### src/rtl/frs_message_queue.sv
// FRS message queue: FIFO of {reason, func_id} entries, RW1C status bits and interrupt pulse.
// Optional occupancy output enabled by defining FRS_OCCUPANCY_EN.
module frs_message_queue #(
   parameter int unsigned QUEUE_DEPTH = 8
) (
   input  logic        clk,
   input  logic        rst_n,
   input  logic        msg_valid,
   input  logic [15:0] msg_func_id,
   input  logic [3:0]  msg_reason,
   input  logic        queue_deq,
   output logic [31:0] queue_rd_data,
   input  logic        status_wr_en,
   input  logic [15:0] status_wr_data,
   output logic [15:0] status_rd_data,
   output logic [11:0] max_depth,
   input  logic        frs_interrupt_enable,
   output logic        frs_int_req
`ifdef FRS_OCCUPANCY_EN
   ,
   output logic [$clog2(QUEUE_DEPTH+1)-1:0] occupancy
`endif
);

   localparam int unsigned PTR_W = (QUEUE_DEPTH > 1) ? $clog2(QUEUE_DEPTH) : 1;
   localparam int unsigned CNT_W = $clog2(QUEUE_DEPTH + 1);
   localparam logic [CNT_W-1:0] DEPTH_C = CNT_W'(QUEUE_DEPTH);
   localparam logic [PTR_W-1:0] LAST_C = PTR_W'(QUEUE_DEPTH - 1);

   logic [19:0]      mem [QUEUE_DEPTH];
   logic [PTR_W-1:0] head_q, head_d, tail_q, tail_d;
   logic [CNT_W-1:0] count_q, count_d;
   logic             received_q, received_d;
   logic             overflow_q, overflow_d;
   logic             int_level_q, int_level;
   logic             int_req_q;
   logic             deq, accept, drop;

   assign deq    = queue_deq && (count_q != '0);
   // A full queue can still take a message when a dequeue frees a slot this cycle.
   assign accept = msg_valid && ((count_q < DEPTH_C) || deq);
   assign drop   = msg_valid && !accept;

   always_comb begin
      head_d  = head_q;
      tail_d  = tail_q;
      count_d = count_q;
      if (deq) begin
         head_d = (head_q == LAST_C) ? '0 : head_q + 1'b1;
      end
      if (accept) begin
         tail_d = (tail_q == LAST_C) ? '0 : tail_q + 1'b1;
      end
      case ({accept, deq})
         2'b10:   count_d = count_q + 1'b1;
         2'b01:   count_d = count_q - 1'b1;
         default: count_d = count_q;
      endcase
   end

   // Set wins over a same-cycle RW1C clear.
   always_comb begin
      received_d = received_q;
      overflow_d = overflow_q;
      if (status_wr_en && status_wr_data[0]) received_d = 1'b0;
      if (status_wr_en && status_wr_data[1]) overflow_d = 1'b0;
      if (accept) received_d = 1'b1;
      if (drop)   overflow_d = 1'b1;
   end

   // Pulse on the rising edge of (enable && msg_received), covering both trigger orders.
   assign int_level = frs_interrupt_enable && received_q;

   always_ff @(posedge clk or negedge rst_n) begin
      if (!rst_n) begin
         head_q      <= '0;
         tail_q      <= '0;
         count_q     <= '0;
         received_q  <= 1'b0;
         overflow_q  <= 1'b0;
         int_level_q <= 1'b0;
         int_req_q   <= 1'b0;
      end else begin
         head_q      <= head_d;
         tail_q      <= tail_d;
         count_q     <= count_d;
         received_q  <= received_d;
         overflow_q  <= overflow_d;
         int_level_q <= int_level;
         int_req_q   <= int_level && !int_level_q;
      end
   end

   always_ff @(posedge clk) begin
      if (accept) begin
         mem[tail_q] <= {msg_reason, msg_func_id};
      end
   end

   assign queue_rd_data  = (count_q != '0) ? {12'b0, mem[head_q]} : 32'h0;
   assign status_rd_data = {14'b0, overflow_q, received_q};
   assign max_depth      = 12'(QUEUE_DEPTH);
   assign frs_int_req    = int_req_q;

`ifdef FRS_OCCUPANCY_EN
   assign occupancy = count_q;
`endif

endmodule

### config.mk
export PLATFORM = ihp-sg13g2
export DESIGN_NAME = frs_message_queue
export DESIGN_NICKNAME = d
export VERILOG_FILES = /design/src/rtl/frs_message_queue.sv
export SDC_FILE = /design/constraint.sdc
export NUM_CORES = 1
export LEC_CHECK = 0
export ABC_CLOCK_PERIOD_IN_PS = 3500
export BUFFER_PORTS_ARGS = -buffer_cell sg13g2_buf_2
export CORE_UTILIZATION = 62
export CTS_CLUSTER_SIZE = 6
export DETAILED_ROUTE_END_ITERATION = 8
export GPL_ROUTABILITY_DRIVEN = 0
export PLACE_DENSITY = 0.87
export SYNTH_ARGS = -nofsm -noshare
export SYNTH_HDL_FRONTEND = slang
export SYNTH_SLANG_ARGS = --single-unit
### constraint.sdc
create_clock -name clk -period 3.5 [get_ports clk]
set_clock_uncertainty 0.1 [all_clocks]
set_input_delay 0.35 -clock clk [delete_from_list [all_inputs] [get_ports clk]]
set_output_delay 0.35 -clock clk [all_outputs]
set_load 0.1 [all_outputs]
Word-level counts from Yosys, hierarchy flattened
Memories as Yosys holds them, arrays and structs flattened.
Index checks and enable logic that the tools add are counted.
W data, S select, Z words.

word-level totals
  flip-flop bits (word level) = 14
  memory bits (writable) = 160
  bits of input ports = 42
  output and inout bits = 61
  word-level logic and storage cells = 41
  memories kept = 1

memories
  memory  depth  width  read ports  clocked after memory_dff  write ports  line  source
  mem     8      20     1           0                         1            30    logic [19:0] mem [QUEUE_DEPTH];

cells by class
  $add $sub $neg = 4
  order comparisons = 1
  equality and inequality tests = 4
  mux-type cells = 10
  reductions and logical operators = 14

operator list
  cell                   number
  $mux W20               1
  $pmux W4 S2            1
  $logic_and A1 B1 Y1    7
  $add A3 B1 Y3 const B  2
  $eq A3 B3 Y1 const B   2
  $mux W1                6
  $mux W3                2
  $reduce_bool A2 Y1     3
  $add A4 B1 Y4 const B  1
  $lt A4 B4 Y1 const B   1
  $reduce_bool A4 Y1     1
  $sub A4 B1 Y4 const B  1
  $eq A2 B1 Y1 const B   1
  $eq A2 B2 Y1 const B   1
  $logic_not A1 Y1       2
  $logic_or A1 B1 Y1     1

Logic depth before layout (Yosys ltp)
Gate-level depths: netlist (run 1).

  word-level depth = 7
  gate-level depth with buffers = 6
  mapped depth without buffers = 4

Worst setup path before layout (run 1)
No wires, ideal clock.

  path type = reg2out
  from = register head_q[0]
  to = output queue_rd_data[18]
  data arrival time = 1.136 ns
  slack = 1.914 ns
  stages on the path, launching flop included = 6
  path buffers = 2
  path through = dfrbpq_1 buf_2 buf_2 mux4_1 a22oi_1 inv_1

between the ends
  word-level cells in the longest chain between the ends = 2

RTL lines
  element                 line  source
  from (decl)             31    logic [PTR_W-1:0] head_q, head_d, tail_q, tail_d;
  from (signal assigned)  76    head_q <= '0;
  from (signal assigned)  84    head_q <= head_d;
  $mem_v2 Z8 W20          n/a
  $mux W20                100   assign queue_rd_data = (count_q != '0) ? {12'b0, mem[head_q]} : 32'h0;
  to (decl)               12    output logic [31:0] queue_rd_data,

Every way passes these cells.

Worst setup path in the final report (run 1)
  from = register head_q[0]
  to = output queue_rd_data[6]

Same word-level chain as after synthesis.

==> results.md, run 1 <==
* Status: finished with violations
* Failing checks: max-fanout violations
* Worst setup path end: queue_rd_data[6]
* Residual DRC at 0
* RSZ-0062 raised after global routing: no
* P per Cell Area at 543 nW/um2
* Tapcell count at 0
* Post-CTS Hold Buffers at 0
* Clock transition at the registers of the reported paths at 30 ps
* Clock sink count at 174
* Worst Setup SP: head_q[0]$_DFFE_PN0P_
* Share of layout cells above drive strength 1 at 0.143
* Post-Layout Cell Count at 834
* Synth cell count leaders: dfrbpq_1 (174), mux2_1 (150), buf_1 (60), mux4_1 (40), inv_1 (26)
* DP Wirelength at 18.1 mm
* Placeable Area at 23500 um2
* Startpoint Class: flip-flop
* Site Rows at 40
* Hold crit path type: input port to flip-flop
* Post-CTS setup buffer count at 0
* Crit Path Max Fanout at 7
* Data required time of the critical path at 3050 ps
* Count leader, synth: dfrbpq_1
* First-pass GRT wire length at 39.8 mm
* CTS buffer count at 49
* Iteration count of the initial detailed-routing pass at 4
* Min cycle time layout at 2420 ps
* Arrival time at the worst endpoint at 1970 ps
* RR Startpoint: tail_q[0]$_DFFE_PN0P_
* Die Height at 191 um
* N_diodes at 0
* Boundary pin count at 103
* Most used cell, CP: buf_1
* Final ANT Viol Nets at 0
* Synth top area cells: dfrbpq_1 (56%), mux2_1 (18%), mux4_1 (10%)
* Initial drt markers at 202
* Post-route clock period utilization at 0.692
* Distinct cells, synth at 34
* Vias per cell at 5.85
* Reg-to-reg slack, setup at 1600 ps
* Worst path depth at 6
* Post-placement cell count at 771
* Setup_tns at 0 ps
* CP delay by family, top: buffers and inverters
* Port buffer count at 50
* Final setup margin at 1080 ps
* Die W at 191 um
* Synth Instances at 584
* Final Hold Viols at 0
* Max Fclk at 413 MHz
* Clock tree buffer depth at 3
* Pre-CTS WS at 1380 ps
* Wirelength, routed at 25.5 mm
* Critical path, cell by cell: buf_1 -> buf_1 -> mux4_1 -> a22oi_1 -> inv_1 -> buf_2
* Worst skew pair latency at 370 ps
* Area delta synth->final at 17.8%
* Grt ovf at 0
* Total GRT Usage at 0.0960
* Die area at 36500 um2
* Synth Area per Inst at 25.9 um2
* Post-layout instance area at 17800 um2
* Ys flop type: dfrbpq_1
* CTS tree: done
* Antenna violations before repair at 0
* Yosys reg bits at 174
* Routed len/inst at 30.6 um
* Largest net degree at the start of global routing at 17
* Slowest-stage cell, CP: buf_1
* Fill cell count at 837
* CTS resizes at 0
* R2R Path End: mem[5][3]$_DFFE_PP_
* Sequential area share after synthesis at 0.565
* Initial Utilization at 0.642
* # nets final at 864
* Clk root buf: buf_8
* Endpoints failing setup at 0
* Setup CP Type: flip-flop to output pin
* Synth Warn # at 1
* Slew HR at 0.749
* Placed Area at 16200 um2
* WP buf/inv at 4
* Max Cap Viol at 0
* Vias in the first global route at 5405
* Top-area cell type share of the netlist area at 0.565
* Crit end category: output pin
* Max stage delay on crit path at 380 ps
* H-tree Lvls at 5
* Synthesized cell area at 15100 um2
* Max Slew Vio Count at 0
* Peak VDD IR at 0.00697 V
* Worst R2R Path Depth at 4
* Max-fanout violation count at 1
* Pleak at 0.509 uW
* Worst-Margin Slew at 629 ps
* Routed via count at 4877
* Leading area contributor after synthesis: dfrbpq_1
-- layout make-up --
type,instances,area (um2),share of cell area
timing repair buffer,90,746,0.0419
sequential,174,8520,0.479
tie,198,1440,0.0808
clock inverter,14,76.2,0.00429
multi-input combinational,283,5350,0.301
clock buffer,49,1500,0.0846
inverter,26,142,0.00796
-- worst min-delay path by stage --
stage,start,end,slack [ps],cells past startpoint
after floorplan,int_level_q$_DFF_PN0_,frs_int_req$_DFF_PN0_,110,1
final,frs_interrupt_enable,int_level_q$_DFF_PN0_,40,2
after detailed placement,int_level_q$_DFF_PN0_,frs_int_req$_DFF_PN0_,130,1
after global routing,frs_interrupt_enable,int_level_q$_DFF_PN0_,30,2
after global placement,int_level_q$_DFF_PN0_,frs_int_req$_DFF_PN0_,120,1
after CTS,frs_interrupt_enable,int_level_q$_DFF_PN0_,20,2
-- logic make-up after synthesis --
| family | share of synthesized area |
|---|---|
| buffers and inverters | 0.0799 |
| multiplexers | 0.296 |
| XOR/XNOR | 0.00481 |
| other | 0.000961 |
| AO/OA/AOI/OAI | 0.0219 |
| AND/OR/NAND/NOR | 0.0321 |
| flip-flops | 0.565 |
-- layout by cell type, fill, tap and decap left out, drive strengths merged --
master	instances
nor2	7
mux2	161
mux4	40
xnor2	4
and2	3
inv	40
buf	139
and3	1
nor3	6
a22oi	22
nand3	6
nand2	9
xor2	1
nand2b	4
tiehi	161
a221oi	3
or4	1
or3	2
tielo	37
nor2b	3
o21ai	1
a21o	1
nor4	4
or2	1
dfrbpq	174
a21oi	3
-- flip-flops by register name (all words and copies together) (netlist names) --
name,count
mem,160
count_q,4
head_q,3
tail_q,3
frs_int_req,1
int_level_q,1
overflow_q,1
received_q,1
-- power breakdown --
part	internal [uW]	total (uW)	switching (uW)
Clock	1370	2020	650
Sequential	4030	4410	385
Combinational	1410	3230	1820
Total	6800	9660	2860
-- per-layer routing --
layer	vias up	GRT usage	routed length [um]
Metal4	0	0	345
Metal2	2291	0.256	14700
Metal1	2515	-	-
Metal5	-	0	0
Metal3	71	0.141	10500
-- metrics by stage --
stage	utilization	total power (uW)	hold WS [ps]
3_3_place_gp	0.689	7510	121
6_report	0.756	9660	41.6
4_1_cts	0.756	9690	20.7
3_5_place_dp	0.689	7630	125
5_1_grt	0.756	10000	32.0
2_1_floorplan	-	7040	114
Power figures use the tool's default switching activity.
==> run 2, diff against run 1 <==
ABC_CLOCK_PERIOD_IN_PS = 2350   (was 3500)
CORE_UTILIZATION = 58   (was 62)
PLACE_DENSITY = 0.82   (was 0.87)
clock period = 2.35 ns   (was 3.5 ns; I/O delays follow)
==> run 2 against run 1 <==
The flow still finishes with violations (max-fanout violations). Clock power increased by 49%. Non-clock buffer count increased by 26. Highest routed layer unchanged. Sequential share of layout area decreased by 1.1 points.
==> results.md, run 2 (synthesized netlist as in run 1, its figures left out) <==
* Hold crit path type: input port to async pin
* RR Startpoint: tail_q[0]$_DFFE_PN0P_
* Slew HR at 0.800 (+0.0511)
* Port buffer count at 50 (unchanged)
* PnR Total Power at 14400 uW (+49%)
* Critical path, cell by cell: nor4_2 -> nor2b_1 -> buf_1 -> a22oi_1 -> inv_1 -> buf_2
* RSZ-0062 raised after global routing: no
* Slowest-stage cell, CP: nor2b_1
* CTS tree: done
* Max Cap Viol at 0 (unchanged)
* Die Height at 196 um (+2.8%)
* Clock tree buffer depth at 3 (unchanged)
* Initial drt markers at 223 (+10%)
* Largest net degree at the start of global routing at 17 (unchanged)
* Antenna violations before repair at 0 (unchanged)
* CTS resizes at 0 (unchanged)
* Wirelength, routed at 25.3 mm (-0.83%)
* Max reg flops at 160 (unchanged)
* Worst-Margin Slew at 501 ps (-128 ps)
* Final ANT Viol Nets at 0 (unchanged)
* Total GRT Usage at 0.0890 (-0.00696)
* Clock transition at the registers of the reported paths at 30 ps (about the same)
* Setup CP Type: flip-flop to output pin
* Biggest register: mem
* Endpoints failing setup at 0 (unchanged)
* DP Wirelength at 18.0 mm (-0.72%)
* Most frequent cells in the layout: dfrbpq_1 (174), tiehi (161), mux2_1 (150), buf_2 (59)
* Min cycle time layout at 2180 ps
* Post-CTS setup buffer count at 0 (unchanged)
* Initial Utilization at 0.591 (-0.0507)
* Placeable Area at 25500 um2 (+8.6%)
* Post-route clock period utilization at 0.927
* Tapcell count at 0 (unchanged)
* Area delta synth->final at 20.6%
* Pre-CTS WS at 554 ps (-821 ps)
* CP delay by family, top: buffers and inverters
* Site Rows at 42 (+5.0%)
* Boundary pin count at 103 (unchanged)
* Grt ovf at 0 (unchanged)
* Max stage delay on crit path at 350 ps (-30 ps)
* Routed via count at 4922 (+0.92%)
* WP buf/inv at 3 (-1)
* P per Cell Area at 792 nW/um2 (+46%)
* Vias in the first global route at 5526 (+2.2%)
* Placed Area at 16300 um2 (+0.50%)
* Failing checks: max-fanout violations
* Die area at 38600 um2 (+5.6%)
* Largest regs: mem x160, count_q x4
* Commonest non-fill, non-tap cell in the layout: dfrbpq_1
* Data required time of the critical path at 2020 ps (-1030 ps)
* Startpoint Class: flip-flop
* Setup_tns at 0 ps (unchanged)
* Arrival time at the worst endpoint at 1840 ps (-130 ps)
* Post-layout instance area at 18200 um2 (+2.4%)
* Crit Path Max Fanout at 8 (+1)
* CTS buffer count at 49 (unchanged)
* Clk root buf: buf_8
* Routed len/inst at 29.4 um (-3.8%)
* N_diodes at 0 (unchanged)
* Final setup margin at 171 ps (-908 ps)
* H-tree Lvls at 5 (unchanged)
* First-pass GRT wire length at 39.4 mm (-1.1%)
* # nets final at 890 (+3.0%)
* Peak VDD IR at 0.00689 V (-1.3%)
* Post-CTS Hold Buffers at 17 (+17)
* Max Fclk at 459 MHz
* Worst skew pair latency at 360 ps (about the same)
* Final Hold Viols at 0 (unchanged)
* Status: finished with violations
* Share of layout cells above drive strength 1 at 0.151 (+0.00848)
* Worst Setup SP: count_q[1]$_DFFE_PN0P_
* Pleak at 0.610 uW (+20%)
* Clock sink count at 174 (unchanged)
* Max Slew Vio Count at 0 (unchanged)
* Die W at 196 um (+2.8%)
* Crit end category: output pin
* Vias per cell at 5.72 (-2.1%)
* Residual DRC at 0 (unchanged)
* Max-fanout violation count at 1 (unchanged)
* Iteration count of the initial detailed-routing pass at 4 (unchanged)
[run 2: cell type report]
class	count	area [um2]
multi-input combinational	283	5350
fill	1015	7320
timing repair buffer	116	1170
clock buffer	49	1500
tie	198	1440
clock inverter	14	76.2
inverter	26	142
sequential	174	8520
[run 2: metal layers]
metal   routed length (um)  up-vias  GRT usage
Metal1                   -     2569          -
Metal2               14400     2310      0.234
Metal3               10600       43      0.133
Metal4                 275        0   0.000461
Metal5                   0        -          0
[run 2: worst paths after layout]
path	to	slack, ps	cells after the start
min reg2reg	frs_int_req$_DFF_PN0_	130	1
min	count_q[3]$_DFFE_PN0P_	20	1
max	queue_rd_data[0]	170	6
max in group asynchronous	received_q$_DFFE_PN0P_	1860	2
min in group clk	mem[6][18]$_DFFE_PP_	20	2
max reg2reg	mem[3][9]$_DFFE_PP_	680	4
[run 2: where the power goes]
part | internal, uW | switching, uW
registers | 6000 | 575
logic | 2150 | 2700
clock network | 2040 | 968
total | 10200 | 4250
[run 2: metrics by stage]
step                hold slack [ps]  std cells  utilization
floorplan                       114        780            -
global placement                120        776        0.638
detailed placement              124        776        0.638
CTS                            1.44        856        0.711
global route                   16.1        860        0.713
finish                         18.6        860        0.713
==> run 3, diff against run 2 <==
CORE_UTILIZATION = 33   (was 58)
HOLD_SLACK_MARGIN = 0.12   (was default)
PLACE_DENSITY = default   (was 0.82)
==> run 3 against run 2 <==
The run still ends with max-fanout violations unresolved. Sequential power about the same. Total power shrank 0.50%. Cell area up 0.48%. Register-to-register slack improved by 60 ps. Worst hold slack better by 110 ps. Wire length down 0.11%. Critical path depth rose by 1. Critical path type unchanged. Global-route usage is 3.4 points lower. Core utilization shrank 31 points. Sequential share of layout area shrank 0.22 points. Clock power is essentially flat.
==> results.md, run 3 (synthesized netlist as in run 1, its figures left out) <==
* Status: finished with violations
* Failing checks: max-fanout violations
* CTS buffer count at 49 (unchanged)
* Worst R2R Path Depth at 4 (unchanged)
* Worst-Margin Slew at 490 ps (-11.1 ps)
* Clock sink count at 174 (unchanged)
* Max Cap Viol at 0 (unchanged)
* Port buffer count at 50 (unchanged)
* Die W at 249 um (+27%)
* Clk root buf: buf_8
* Crit end category: output pin
* Most frequent cells in the layout: dfrbpq_1 (174), tiehi (161), mux2_1 (150), buf_2 (57)
* Routed len/inst at 29.2 um (-0.92%)
* Part of the power in combinational logic at 0.335 (about the same)
* Reg-to-reg slack, setup at 740 ps (+60 ps)
* Min Hold Slack at 132 ps (+113 ps)
* Wirelength, routed at 25.3 mm (-0.11%)
* Final Hold Viols at 0 (unchanged)
* Placeable Area at 45200 um2 (+77%)
* Net Sw Frac at 0.291 (-0.00291)
* Post-CTS setup buffer count at 0 (unchanged)
* CTS tree: done
* # nets final at 897 (+0.79%)
* Arrival time at the worst endpoint at 1870 ps (+30 ps)
* Startpoint Class: flip-flop
* Biggest register: mem
* Largest net degree at the start of global routing at 17 (unchanged)
* Placed Area at 16300 um2 (-0.17%)
* Pre-CTS WS at 513 ps (-41.8 ps)
* Post-Layout Cell Count at 867 (+0.81%)
* Commonest non-fill, non-tap cell in the layout: dfrbpq_1
* First-pass GRT wire length at 38.6 mm (-1.8%)
* Int Pwr at 10200 uW (-0.10%)
* Routed via count at 4694 (-4.6%)
* RR Startpoint: tail_q[0]$_DFFE_PN0P_
* Data required time of the critical path at 2020 ps (about the same)
* Clock tree buffer depth at 3 (unchanged)
* Setup CP Type: flip-flop to output pin
* Setup_tns at 0 ps (unchanged)
* Total GRT Usage at 0.0547 (-0.0343)
* Boundary pin count at 103 (unchanged)
* Max Fclk at 454 MHz (-0.95%)
* Iteration count of the initial detailed-routing pass at 4 (unchanged)
* Vias per cell at 5.41 (-5.4%)
* Site Rows at 56 (+33%)
* Peak VDD IR at 0.00818 V (+19%)
* Post-route clock period utilization at 0.936 (+0.00894)
* Grt ovf at 0 (unchanged)
* Worst skew pair latency at 370 ps (about the same)
* Max Slew Vio Count at 0 (unchanged)
* R2R Path End: mem[3][6]$_DFFE_PP_
* RSZ-0062 raised after global routing: yes
* DP Wirelength at 18.0 mm (-0.14%)
* Max-fanout violation count at 1 (unchanged)
* N_diodes at 0 (unchanged)
* Final ANT Viol Nets at 0 (unchanged)
* Clock power frac at 0.210 (+0.002)
* Final setup margin at 150 ps (-21.0 ps)
* Hold crit path type: flip-flop to flip-flop
* Min cycle time layout at 2200 ps (+21.0 ps)
* Crit Path Max Fanout at 8 (unchanged)
* Die area at 62000 um2 (+61%)
* Slew HR at 0.805 (+0.00441)
* Worst setup path end: queue_rd_data[7]
* Post-placement cell count at 776 (unchanged)
* Switching Power at 4180 uW (-1.5%)
* Largest regs: mem x160, count_q x4
* Share of layout cells above drive strength 1 at 0.145 (-0.00583)
* P per Cell Area at 785 nW/um2 (-0.97%)
* Part of the power in registers at 0.455 (about the same)
* Initial drt markers at 146 (-35%)
* Area delta synth->final at 21.2%
* Die Height at 249 um (+27%)
* Tapcell count at 0 (unchanged)
* Pleak at 1.81 uW (+200%)
* Vias in the first global route at 5363 (-2.9%)
* CTS resizes at 0 (unchanged)
* Post-layout instance area at 18300 um2 (+0.48%)
* Residual DRC at 0 (unchanged)
* Clock transition at the registers of the reported paths at 30 ps (about the same)
* Antenna violations before repair at 0 (unchanged)
* Worst Setup SP: count_q[1]$_DFFE_PN0P_
* Max reg flops at 160 (unchanged)
* Endpoints failing setup at 0 (unchanged)
* H-tree Lvls at 5 (unchanged)
* Initial Utilization at 0.334 (-0.258)
## run 3: final cells by class
type,count,area (um2)
sequential,174,8520
inverter,26,142
multi-input combinational,283,5350
clock buffer,49,1500
timing repair buffer,123,1260
tie,198,1440
fill,2670,26900
clock inverter,14,76.2
## run 3: power by group through the flow
stage / clock network (uW) / logic [uW] / registers [uW]
floorplan: 0 / 4160 / 6320
global placement: 0 / 4770 / 6560
detailed placement: 0 / 4790 / 6590
CTS: 3050 / 4850 / 6560
global route: 3180 / 5090 / 6670
finish: 3010 / 4800 / 6540
## run 3: worst max-delay path, stage by stage (launching register included)
cell and delay [ps]:
dfrbpq_1 260, nor4_2 90, nor2_1 280, buf_1 310, buf_1 190, a22oi_1 110
inv_1 50, buf_2 210
## run 3: worst min path at each step
stage | from | end | cells past startpoint
2_1_floorplan | int_level_q$_DFF_PN0_ | frs_int_req$_DFF_PN0_ | 1
3_3_place_gp | int_level_q$_DFF_PN0_ | frs_int_req$_DFF_PN0_ | 1
3_5_place_dp | int_level_q$_DFF_PN0_ | frs_int_req$_DFF_PN0_ | 1
4_1_cts | queue_deq | count_q[1]$_DFFE_PN0P_ | 3
5_1_grt | queue_deq | count_q[1]$_DFFE_PN0P_ | 3
6_report | int_level_q$_DFF_PN0_ | frs_int_req$_DFF_PN0_ | 1
## run 3: what timing repair did
item / 4_1_cts / 5_1_grt
setup endpoints to repair: 0 / 4
hold buffers: 28 / 0
hold endpoints to repair: 173 / 0
## run 3: per-stage QoR
stage / power [uW] / util
global placement: 11300 / 0.360
detailed placement: 11400 / 0.360
global route: 14900 / 0.405
finish: 14400 / 0.405
CTS: 14500 / 0.405
floorplan: 10500 / -
## run 3: routing by layer
layer	wire [um]	vias to the layer above	share of wire	global-route usage
Metal4	65	0	0.0026	0
Metal5	0	-	0	0
Metal3	11900	14	0.47	0.0942
Metal1	-	2581	-	-
Metal2	13300	2099	0.53	0.128
